<file path="src/rtl/tone_synth_if.sv">
// Sample stream between tone_synth (master) and the audio codec serializer (slave).
// A sample transfers on every clock edge where sampleValid && sampleReady; sampleData is held while sampleValid is high.
interface tone_synth_if;
    logic [15:0] sampleData;
    logic        sampleValid;
    logic        sampleReady;

    modport master (
        output sampleData,
        output sampleValid,
        input  sampleReady
    );

    modport slave (
        input  sampleData,
        input  sampleValid,
        output sampleReady
    );
endinterface

</file>
<file path="src/rtl/tone_synth.sv">
// Tone synthesizer: preScaleValue-driven 256-step phase wheel with an attack/sustain/release envelope.
// Define TONE_TRIANGLE_EN to replace the square waveform with a triangle.
module tone_synth #(
    parameter logic [15:0] AMPLITUDE = 16'h2000,
    parameter int          GAIN_MAX  = 16
) (
    input  logic       clk,
    input  logic       resetN,
    input  logic       startOfFrame,
    input  logic [9:0] preScaleValue,
    tone_synth_if.master snd,
    output logic       sampleOverrun,
    output logic       envBusy,
    output logic [1:0] envState
);

    typedef enum logic [1:0] {
        IDLE    = 2'd0,
        ATTACK  = 2'd1,
        SUSTAIN = 2'd2,
        RELEASE = 2'd3
    } envState_t;

    localparam logic [4:0] GAIN_FULL = 5'(GAIN_MAX);

    envState_t   state;
    envState_t   nextState;
    logic [4:0]  gain;
    logic [4:0]  nextGain;
    logic [9:0]  activePrescale;
    logic [9:0]  divCnt;
    logic [7:0]  phase;
    logic [7:0]  phaseNext;
    logic        prescaleChange;
    logic        divRun;
    logic        idleEntry;
    logic        tick;
    logic [15:0] ampScaled;
    logic [15:0] waveSample;
    logic [15:0] sampleDataReg;
    logic        sampleValidReg;

    // Envelope: transition first, then the gain step follows the new state's direction.
    always_comb begin
        nextState = state;
        case (state)
            IDLE:    if (preScaleValue != '0) nextState = ATTACK;
            ATTACK:  begin
                if (preScaleValue == '0)     nextState = RELEASE;
                else if (gain == GAIN_FULL)  nextState = SUSTAIN;
            end
            SUSTAIN: if (preScaleValue == '0) nextState = RELEASE;
            RELEASE: begin
                if (preScaleValue != '0)               nextState = ATTACK;
                else if (gain == '0 && startOfFrame)   nextState = IDLE;
            end
            default: nextState = IDLE;
        endcase
    end

    always_comb begin
        nextGain = gain;
        case (nextState)
            IDLE:    nextGain = '0;
            ATTACK:  if (startOfFrame && gain < GAIN_FULL) nextGain = gain + 5'd1;
            SUSTAIN: nextGain = GAIN_FULL;
            RELEASE: if (startOfFrame && gain != '0)       nextGain = gain - 5'd1;
            default: nextGain = '0;
        endcase
    end

    always_ff @(posedge clk or negedge resetN) begin
        if (!resetN) begin
            state <= IDLE;
            gain  <= '0;
        end else begin
            state <= nextState;
            gain  <= nextGain;
        end
    end

    assign envBusy  = (state != IDLE);
    assign envState = state;

    // A pitch change restarts the divider without a tick so the phase wheel stays continuous.
    assign prescaleChange = (preScaleValue != '0) && (preScaleValue != activePrescale);
    assign divRun         = (state != IDLE);
    assign idleEntry      = (state != IDLE) && (nextState == IDLE);
    assign tick           = divRun && !prescaleChange && (activePrescale != '0) &&
                            (divCnt == activePrescale - 10'd1);
    assign phaseNext      = phase + 8'd1;

    always_ff @(posedge clk or negedge resetN) begin
        if (!resetN) begin
            activePrescale <= '0;
        end else if (preScaleValue != '0) begin
            activePrescale <= preScaleValue;
        end
    end

    // Clearing the divider on IDLE entry gives every new note a full first period.
    always_ff @(posedge clk or negedge resetN) begin
        if (!resetN) begin
            divCnt <= '0;
        end else if (prescaleChange || idleEntry || tick) begin
            divCnt <= '0;
        end else if (divRun) begin
            divCnt <= divCnt + 10'd1;
        end
    end

    always_ff @(posedge clk or negedge resetN) begin
        if (!resetN) begin
            phase <= '0;
        end else if (idleEntry) begin
            phase <= '0;
        end else if (tick) begin
            phase <= phaseNext;
        end
    end

    assign ampScaled = 16'(({5'd0, AMPLITUDE} * {16'd0, gain}) >> 4);

`ifdef TONE_TRIANGLE_EN
    logic [15:0] triRamp;
    assign triRamp    = 16'((24'(phaseNext[6:0]) * 24'({ampScaled, 1'b0})) >> 7);
    assign waveSample = phaseNext[7] ? (ampScaled - triRamp) : (triRamp - ampScaled);
`else
    assign waveSample = phaseNext[7] ? (16'd0 - ampScaled) : ampScaled;
`endif

    // A tick always lands new data; overwriting an unconsumed sample is latched as overrun.
    always_ff @(posedge clk or negedge resetN) begin
        if (!resetN) begin
            sampleDataReg  <= '0;
            sampleValidReg <= 1'b0;
            sampleOverrun  <= 1'b0;
        end else if (tick) begin
            sampleDataReg  <= waveSample;
            sampleValidReg <= 1'b1;
            if (sampleValidReg && !snd.sampleReady) sampleOverrun <= 1'b1;
        end else if (sampleValidReg && snd.sampleReady) begin
            sampleValidReg <= 1'b0;
        end
    end

    assign snd.sampleData  = sampleDataReg;
    assign snd.sampleValid = sampleValidReg;

endmodule
</file>
<file path="src/flat_wrapper.sv">
// flat-port wrapper written by rule: the top's interface ports become plain ports
module tone_synth_flat 
#(
    parameter logic [15:0] AMPLITUDE = 16'h2000,
    parameter int          GAIN_MAX  = 16
)
  (clk, resetN, startOfFrame, preScaleValue, sampleOverrun, envBusy, envState, snd_sampleData, snd_sampleValid, snd_sampleReady);
  tone_synth_if snd_i ();
  input  logic clk;
  input  logic resetN;
  input  logic startOfFrame;
  input  logic [9:0] preScaleValue;
  output logic sampleOverrun;
  output logic envBusy;
  output logic [1:0] envState;
  output wire logic [$bits(snd_i.sampleData)-1:0] snd_sampleData;
  output wire logic [$bits(snd_i.sampleValid)-1:0] snd_sampleValid;
  input wire logic [$bits(snd_i.sampleReady)-1:0] snd_sampleReady;
  assign snd_sampleData = snd_i.sampleData;
  assign snd_sampleValid = snd_i.sampleValid;
  assign snd_i.sampleReady = snd_sampleReady;
  tone_synth #(.AMPLITUDE(AMPLITUDE), .GAIN_MAX(GAIN_MAX)) u_core (.clk(clk), .resetN(resetN), .startOfFrame(startOfFrame), .preScaleValue(preScaleValue), .snd(snd_i), .sampleOverrun(sampleOverrun), .envBusy(envBusy), .envState(envState));
endmodule
</file>
<file path="config.mk">
export PLATFORM = asap7
export DESIGN_NAME = tone_synth_flat
export DESIGN_NICKNAME = d
export VERILOG_FILES = /design/src/rtl/tone_synth_if.sv /design/src/rtl/tone_synth.sv /design/src/flat_wrapper.sv
export SDC_FILE = /design/constraint.sdc
export NUM_CORES = 1
export LEC_CHECK = 0
export BUFFER_PORTS_ARGS = -buffer_cell BUFx2_ASAP7_75t_R
export CAP_MARGIN = 20
export CORE_MARGIN = 1.2
export CORE_UTILIZATION = 64
export CORNER = WC
export DETAILED_ROUTE_END_ITERATION = 8
export PLACE_DENSITY = 0.93
export REMOVE_ABC_BUFFERS = 1
export SYNTH_ARGS = -nofsm -noshare
export SYNTH_HDL_FRONTEND = slang
export SYNTH_SLANG_ARGS = --single-unit
</file>
<file path="constraint.sdc">
# times in ps, capacitances in fF
create_clock -name clk -period 1820 [get_ports clk]
set_input_delay 364 -clock clk [delete_from_list [all_inputs] [get_ports clk]]
set_output_delay 364 -clock clk [all_outputs]
set_load 2 [all_outputs]
</file>
==> metrics.yaml, run 1 <==
status: "complete, no violations"
cts_root_buf: "BUFx2"
grt_pass1_vias: 2568
coreArea_sq_um: 62.6
startpoint_type: "input port"
combPwrFrac: 0.424
cts-htree-levels: 2
avgSynthCellArea_sq_um: 0.142
nNetsFinal: 374
crit_path_max_fanout: 14
worst_pin_slew_ps: 203
cts.sinks: 43
min_path_type: "flip-flop to flip-flop"
pwr-share-clk: 0.232
critPathMaxStageDelay_ps: 108
total_power_mw: 0.0628
globalplace.congestion: 0.555
synthDistinctLibCells: 39
io_buffers: 25
routed_wl_um: 684
final_area_sq_um: 46.5
cts_hold_buf: 0
power_leakage_nw: 474
drv_slew: 0
numCtsBuffers: 5
grt_max_degree: 30
yosysTopAreaCellShare: 0.393
holdWs_ps: 97.0
area_growth_pct: 12.0
dp_hpwl_um: 530
finalHoldViolations: 0
cap_violations: 0
yosysSeqAreaShare: 0.393
yosysWarningCount: 1
post_dp_cell_area_sq_um: 45.5
hold_path_end: "u_core.sampleOverrun"
worstPathRequired_ps: 1873
worstReg2RegStart: "u_core.gain[0]"
internal_power_mw: 0.0400
p_seq_frac: 0.344
chipHeight_um: 10.5
synth_fa_ha_area_frac: 0.00983
fmax_mhz: 1000
synth_cells: 293
drc: 0
syn_area_sq_um: 41.5
rsz0062_at_grt: "no"
dr.pass1.iters: 4
ant_nets: 0
rrSetupSlack_ps: 1086
crit_type: "input port to flip-flop"
cp_num_buf_inv: 3
drive_gt1_frac: 0.331
ios: 35
fin_setup_tns_ps: 0
power_switching_mw: 0.0223
cp-end-kind: "flip-flop"
period_needed_ps: 999
avgViaCountPerCell: 6.59
dieArea_sq_um: 109
path_delay_family: "simple AND/OR/NAND/NOR gates"
async_flop_share: 1.00
sw_frac_of_total: 0.355
synth_area_leaders: "DFFASRHQNx1 39%, XNOR2x2 10%, AO21x1 6.3%, INVx1 4.2%, XOR2x2 3.5%"
worstPathArrival_ps: 1052
drtIter0Drc: 41
peakVddDrop_mv: 0.494
start_util: 0.663
post-cts-setup-buffers: 0
clkTransAtPathRegs_ps: 61
synthFlopType: "DFFASRHQNx1"
wl_per_cell_um: 1.64
critPathMostFrequentCell: "FAx1"
synth_top_cell_by_area: "DFFASRHQNx1"
holdPathStages: 2
r2r_end: "u_core.gain[3]"
synth_xor_area_frac: 0.148
skew_ps: 8.35
ys_ff_latch: 43
synth_comb_area_leader: "simple AND/OR/NAND/NOR gates"
vias: 2750
synthTopCellsByCount: "43 x DFFASRHQNx1, 40 x INVx1, 30 x AO21x1, 27 x XNOR2x2, 15 x BUFx2"
cp_slowest_cell: "AND5x1"
antenna_cells: 0
crit_path_cell_trace: "BUFx2 -> OR4x1 -> NOR3x1 -> AND5x1 -> AO221x2 -> INVx2 -> AND2x2 -> FAx1 -> INVx1 -> FAx1 -> XNOR2x2 -> AND4x1 -> AO21x1"
setup_violations: 0
cts_tree: "built"
grt_use_total: 0.0790
grt_pass1_wl_um: 1160
cts-resized-gates: 0
reg2regPathDepth: 11
gr-total-overflow: 0
period_share: 0.549
max_slew_margin: 0.365
hold_start: "u_core.sampleOverrun"
clk_latency_ps: 80
power_density_nw_per_um2: 1350
die_w_um: 10.5
rows: 29
synth_compound_area_frac: 0.133
cts_buffer_depth: 2
synthSimpleGateAreaFrac: 0.227
synth.most_common_cell: "DFFASRHQNx1"
-- worst max path at each step --
stage	start	endpoint	slack, ps	cells after the start
2_1_floorplan	preScaleValue[7]	u_core.gain[3]	829	12
3_3_place_gp	preScaleValue[0]	u_core.gain[3]	765	13
3_5_place_dp	preScaleValue[0]	u_core.gain[3]	740	13
4_1_cts	preScaleValue[0]	u_core.gain[3]	826	13
5_1_grt	preScaleValue[0]	u_core.gain[3]	799	13
6_report	preScaleValue[0]	u_core.gain[3]	821	13
-- tightest hold or removal path: stages (launching register included) --
cell         delay, ps
DFFASRHQNx1         87
INVx1               16
AO21x1              28
-- cell families (layout without fill, tap and decap cells) --
logic type               Yosys count  after routing
adder cells (fa/ha/maj)            2              2
AND/OR/NAND/NOR                   94             94
flip-flops                        43             43
XOR/XNOR                          38             38
buffers and inverters             60             76
other                              2             52
AO/OA/AOI/OAI                     54             54
-- area by class of cell --
type / instances / area (sq um)
multi-input cells: 188 / 21.5
flip-flops and latches: 43 / 16.3
inverters: 42 / 1.87
fillers: 310 / 16.1
repair buffers: 26 / 1.90
well taps: 58 / 1.69
tie cells: 52 / 2.27
clock buffers: 8 / 0.977
-- power groups by stage --
stage                     Clock [mW]  Sequential, mW  Combinational, mW
after floorplan                    0          0.0215             0.0232
after global placement             0          0.0220             0.0258
after detailed placement           0          0.0221             0.0263
after CTS                     0.0146          0.0215             0.0264
after global routing          0.0152          0.0218             0.0278
final                         0.0145          0.0216             0.0266
-- layer usage --
metal / track usage / wire, um / up-vias
M4: 0.0216 / 62 / 33
M3: 0.171 / 361 / 177
M1: - / - / 1028
M7: 0 / 0 / -
M6: 0 / 0 / 0
M5: 0.0197 / 23 / 0
M2: 0.170 / 236 / 1512
-- flip-flops by register name, indices dropped and copies added (netlist names) --
name                    cells
u_core.phase                8
u_core.snd.sampleData       6
u_core.activePrescale      10
u_core.snd.sampleValid      1
u_core.envState             2
u_core.divCnt              10
u_core.sampleOverrun        1
u_core.gain                 5
-- placed cells by master (no fill, tap or decap) --
master	count
OA31x2	1
AND2x4	4
OA211x2	3
OR3x1	7
OR5x1	1
AND5x1	5
OAI22x1	1
AND3x2	6
AOI21x1	2
NOR3x1	1
BUFx10	3
OR4x2	1
AO221x2	1
AND2x2	12
XNOR2x2	27
NAND3x1	2
TIELOx1	9
AND4x1	8
OR3x2	1
AO21x1	30
INVx2	2
AO221x1	1
FAx1	2
AND4x2	2
NAND2x1	9
AND3x1	10
OR4x1	5
XOR2x2	9
OR2x2	8
OAI21x1	8
INVx1	40
TIEHIx1	43
XNOR2x1	2
NOR3x2	1
BUFx2	31
OA21x2	7
NOR2x1	11
DFFASRHQNx1	43
-- stage by stage --
stage,utilization,instances,setup WS (ps)
6_report,0.743,417,821
3_3_place_gp,0.727,409,765
3_5_place_dp,0.727,409,740
2_1_floorplan,-,325,829
5_1_grt,0.743,417,799
4_1_cts,0.743,417,826
Power figures use the tool's default switching activity.
==> inputs of run 2 (changes only) <==
Settings changed: CORE_UTILIZATION 64 to 59, PLACE_DENSITY 0.93 to 0.88.
Clock period 1820 ps to 960 ps, I/O delays scaled along.
==> metrics.yaml, run 2 (synthesis gave the netlist of run 1 again) <==
status: "complete, no violations"
coreArea_sq_um: 67.4
sw_frac_of_total: 0.388
use_m4: 0.0241
gr-total-overflow: 0
combPwrFrac: 0.454
power_density_nw_per_um2: 2370
cp-end-kind: "flip-flop"
reg2regPathDepth: 11
seq_area_sq_um: 16.3
worstPathArrival_ps: 819
grt_pass1_wl_um: 1120
hold_path_end: "u_core.sampleOverrun"
setup_violations: 0
multi_input_area_sq_um: 21.5
internal_power_mw: 0.0668
setup_slack_ps: 195
p_seq_frac: 0.371
rrSetupSlack_ps: 224
drtIter0Drc: 22
globalplace.congestion: 0.540
io_buffers: 25
final_cell_mix: "43 x DFFASRHQNx1, 43 x TIEHIx1, 40 x INVx1, 32 x BUFx2, 30 x AO21x1"
power_switching_mw: 0.0426
holdWs_ps: 96.7
fillers: 349
antenna_cells: 0
clkTransAtPathRegs_ps: 64
ios: 35
cts_root_buf: "BUFx2"
rsz0062_at_grt: "no"
cts_tree: "built"
crit_path_max_fanout: 7
r2r_end: "u_core.gain[3]"
worstPathRequired_ps: 1014
die_w_um: 10.8
grt_use_m3: 0.158
worstReg2RegStart: "u_core.gain[0]"
cts-resized-gates: 0
startpoint_type: "input port"
use_m2: 0.154
dp_hpwl_um: 526
holdPathStages: 2
grt_pass1_vias: 2567
period_share: 0.797
rows: 30
grt_use_total: 0.0740
cts_buffer_depth: 2
routed_wl_um: 659
busiest_layer: "M3"
worst_pin_slew_ps: 187
period_needed_ps: 765
drv_slew: 0
crit_type: "input port to flip-flop"
cap_violations: 0
power_leakage_nw: 467
grt_max_degree: 29
ant_nets: 0
clk_latency_ps: 84
drive_gt1_frac: 0.333
numCtsBuffers: 5
nNetsFinal: 375
avgViaCountPerCell: 6.46
min_path_type: "flip-flop to flip-flop"
area_growth_pct: 11.4
vias: 2712
reg_top3: "u_core.activePrescale: 10 flops, u_core.divCnt: 10 flops, u_core.phase: 8 flops"
wl_per_cell_um: 1.57
fin_setup_tns_ps: 0
pre_cts_slack_ps: 112
fmax_mhz: 1310
cts_hold_buf: 0
cts-htree-levels: 2
pwr-share-clk: 0.175
post-cts-setup-buffers: 0
finalHoldViolations: 0
dr.pass1.iters: 2
peakVddDrop_mv: 0.818
hold_start: "u_core.sampleOverrun"
max_slew_margin: 0.415
cts.sinks: 43
start_util: 0.616
chipHeight_um: 10.8
skew_ps: 10.5
drc: 0
dieArea_sq_um: 116
## run 2: cell count changes in the layout (fill, tap and decap cells not counted), sizes merged
cell,change
BUF,-2
INV,+3
## run 2: how the worst max path moves through the flow
stage                startpoint             end  slack [ps]  depth (start not counted)
2_1_floorplan  preScaleValue[7]  u_core.gain[3]         141                         12
3_3_place_gp   preScaleValue[7]  u_core.gain[3]         130                         13
3_5_place_dp   preScaleValue[7]  u_core.gain[3]         112                         13
4_1_cts        preScaleValue[7]  u_core.gain[3]         204                         13
5_1_grt        preScaleValue[7]  u_core.gain[3]         181                         13
6_report       preScaleValue[0]  u_core.gain[3]         195                         13
## run 2: layout make-up
| cell class | instances | area share |
|---|---|---|
| repair buffers | 27 | 0.0426 |
| clock buffers | 5 | 0.00788 |
| multi-input cells | 188 | 0.465 |
| tie cells | 52 | 0.0492 |
| inverters | 42 | 0.0404 |
| well taps | 60 | 0.0378 |
| clock inverters | 3 | 0.00504 |
| flip-flops and latches | 43 | 0.352 |
## run 2: per-stage QoR
| stage | util | instances | instance area (sq um) | power, mW |
|---|---|---|---|---|
| 2_1_floorplan | - | 325 | 41.9 | 0.0843 |
| 3_3_place_gp | 0.678 | 412 | 45.7 | 0.0905 |
| 3_5_place_dp | 0.678 | 412 | 45.7 | 0.0912 |
| 4_1_cts | 0.687 | 420 | 46.2 | 0.110 |
| 5_1_grt | 0.687 | 420 | 46.2 | 0.114 |
| 6_report | 0.687 | 420 | 46.2 | 0.110 |
## run 2: worst max-delay path, cell delays in order
cell     delay [ps]
BUFx2            30
OR4x1            69
NOR3x1           43
AND5x1           91
AO221x2          61
INVx2            26
AND2x2           46
FAx1             56
INVx1            35
FAx1             44
XNOR2x2          48
AND4x1           47
AO21x1           27
## run 2: metal layers
layer / up-vias / wire length (um)
M1: 1028 / -
M2: 1501 / 235
M5: 0 / 29
M3: 153 / 338
M7: - / 0
M4: 30 / 56
M6: 0 / 0
## run 2: power groups by stage
stage,Sequential (mW),Combinational (mW),Clock (mW)
after detailed placement,0.0418,0.0494,0
after global placement,0.0417,0.0489,0
after global routing,0.0412,0.0521,0.0206
final,0.0408,0.0499,0.0192
after floorplan,0.0407,0.0436,0
after CTS,0.0407,0.0496,0.0195
==> inputs of run 3 (changes only) <==
Settings changed: ABC_AREA set to 1, CORE_UTILIZATION 59 to 60.
Clock period 960 ps to 710 ps, I/O delays scaled along.
==> metrics.yaml, run 3 <==
status: "complete, no violations"
rsz0062_at_grt: "no"
crit_path_cell_trace: "NAND2x2 -> NOR2x1 -> AND2x2 -> INVx1 -> NOR2x1 -> NOR2x1 -> OAI21x1 -> INVx1 -> FAx1 -> INVx1 -> FAx1 -> XOR2x2 -> XOR2x2 -> OAI22x1"
final_area_sq_um: 52.7
cts_root_buf: "BUFx2"
power_density_nw_per_um2: 3020
worstPathRequired_ps: 771
worstPathArrival_ps: 712
io_buffers: 25
worst_pin_slew_ps: 174
final_cell_mix: "66 x INVx1, 52 x NOR2x1, 43 x DFFASRHQNx1, 43 x TIEHIx1, 38 x XOR2x2"
globalplace.congestion: 0.540
sw_frac_of_total: 0.455
combPwrFrac: 0.491
skew_ps: 10.6
fin_setup_tns_ps: 0
cts-resized-gates: 0
clk_latency_ps: 85
dr.pass1.iters: 2
setup_violations: 0
path_delay_family: "simple AND/OR/NAND/NOR gates"
yosysWarningCount: 1
yosysSeqAreaShare: 0.350
vias: 2869
multi_input_area_sq_um: 26.1
area_growth_pct: 13.0
power_leakage_nw: 504
gr-total-overflow: 0
grt_use_total: 0.0731
cts_hold_buf: 0
wl_per_cell_um: 1.40
avgViaCountPerCell: 5.81
synthDistinctLibCells: 30
cap_violations: 0
cp_slowest_cell: "DFFASRHQNx1"
cts_buffer_depth: 2
seq_area_sq_um: 16.3
rrSetupSlack_ps: 60
routed_wl_um: 691
finalHoldViolations: 0
numCtsBuffers: 5
post_dp_cell_area_sq_um: 51.9
ys_ff_latch: 43
cts.sinks: 43
ios: 35
internal_power_mw: 0.0863
rows: 32
ant_nets: 0
grt_max_degree: 26
dp_hpwl_um: 574
cp_num_buf_inv: 3
drv_slew: 0
post-cts-setup-buffers: 0
power_switching_mw: 0.0725
nNetsFinal: 445
startpoint_type: "flip-flop"
synth_area_leaders: "DFFASRHQNx1 35%, XOR2x2 13%, NOR2x1 9.8%, NAND2x1 6.9%, INVx1 6.2%"
fmax_mhz: 1540
pwr-share-clk: 0.189
synthFlopType: "DFFASRHQNx1"
cts_tree: "built"
cts-htree-levels: 2
cp-end-kind: "flip-flop"
holdWs_ps: 72.1
crit_type: "flip-flop to flip-flop"
clkTransAtPathRegs_ps: 68
min_path_type: "input port to async pin"
period_needed_ps: 650
yosysTopAreaCellShare: 0.350
synth_top_cell_by_area: "DFFASRHQNx1"
synth.most_common_cell: "INVx1"
avgSynthCellArea_sq_um: 0.132
grt_pass1_wl_um: 1210
chipHeight_um: 11.2
synthTopCellsByCount: "66 x INVx1, 52 x NOR2x1, 43 x DFFASRHQNx1, 38 x XOR2x2, 37 x NAND2x1"
syn_area_sq_um: 46.6
period_share: 0.916
coreArea_sq_um: 75.6
drtIter0Drc: 63
async_flop_share: 1.00
fillers: 385
layout_commonest_cell: "INVx1"
peakVddDrop_mv: 1.26
start_util: 0.617
max_slew_margin: 0.456
dieArea_sq_um: 126
grt_pass1_vias: 2754
die_w_um: 11.2
drive_gt1_frac: 0.244
antenna_cells: 0
p_seq_frac: 0.319
critPathMaxStageDelay_ps: 138
drc: 0
reg_top3: "u_core.activePrescale: 10 flops, u_core.divCnt: 10 flops, u_core.phase: 8 flops"
synth_cells: 354
crit_path_max_fanout: 4
## run 3: changes by cell type in the layout (fill, tap and decap cells not counted), moves of 8 or more
cell / previous run / this run
XNOR2x2: 27 / 1
NOR2x1: 11 / 52
OAI21x1: 8 / 21
AOI21x1: 2 / 13
AND4x1: 8 / 0
NAND2x1: 9 / 37
AO21x1: 30 / 16
XOR2x2: 9 / 38
INVx1: 40 / 66
## run 3: path summary, 6_finish.rpt
check,startpoint,end,cells past startpoint
max in group asynchronous,resetN,u_core.activePrescale[7],2
worst max-delay path,u_core.gain[1],u_core.gain[3],14
min in group clk,preScaleValue[9],u_core.activePrescale[9],2
worst max register to register,u_core.gain[1],u_core.gain[3],14
worst min register to register,u_core.gain[0],u_core.snd.sampleData[9],1
worst min-delay path,resetN,u_core.sampleOverrun,1
## run 3: per-stage QoR
stage	total power, mW	worst slack [ps]	std cells	util
4_1_cts	0.160	55.6	494	0.697
3_3_place_gp	0.129	45.5	486	0.687
6_report	0.159	59.6	494	0.697
3_5_place_dp	0.130	27.7	486	0.687
5_1_grt	0.167	31.6	494	0.697
2_1_floorplan	0.118	51.5	391	-
## run 3: cell families after synthesis
group / Yosys count / synth area share
other: 2 / 0.00188
DFF: 43 / 0.350
AOI/OAI and AO/OA: 57 / 0.136
and+or+nand+nor: 128 / 0.281
buffers and inverters: 83 / 0.0885
adders and majority gates: 2 / 0.00876
xor gates and xnor gates: 39 / 0.134
## run 3: power groups by stage
stage	Combinational [mW]	Sequential (mW)	Clock, mW
2_1_floorplan	0.0667	0.0516	0
3_3_place_gp	0.0773	0.0520	0
3_5_place_dp	0.0784	0.0521	0
4_1_cts	0.0787	0.0508	0.0308
5_1_grt	0.0830	0.0513	0.0324
6_report	0.0783	0.0509	0.0302
## run 3: routing by layer
layer / track usage / share of wire / vias to the layer above / wire length, um
M7: 0 / 0 / - / 0
M1: - / - / 1151 / -
M2: 0.162 / 0.38 / 1547 / 260
M5: 0.0203 / 0.030 / 0 / 21
M3: 0.153 / 0.52 / 145 / 357
M4: 0.0196 / 0.074 / 26 / 51
M6: 0 / 0 / 0 / 0
## run 3: final cells by class
type / instances / area share
inverter: 70 / 0.0598
clock buffer: 6 / 0.0102
tie: 52 / 0.0432
tap: 64 / 0.0354
clock inverter: 2 / 0.00360
multi-input combinational: 226 / 0.495
timing repair buffer: 31 / 0.0429
sequential: 43 / 0.309
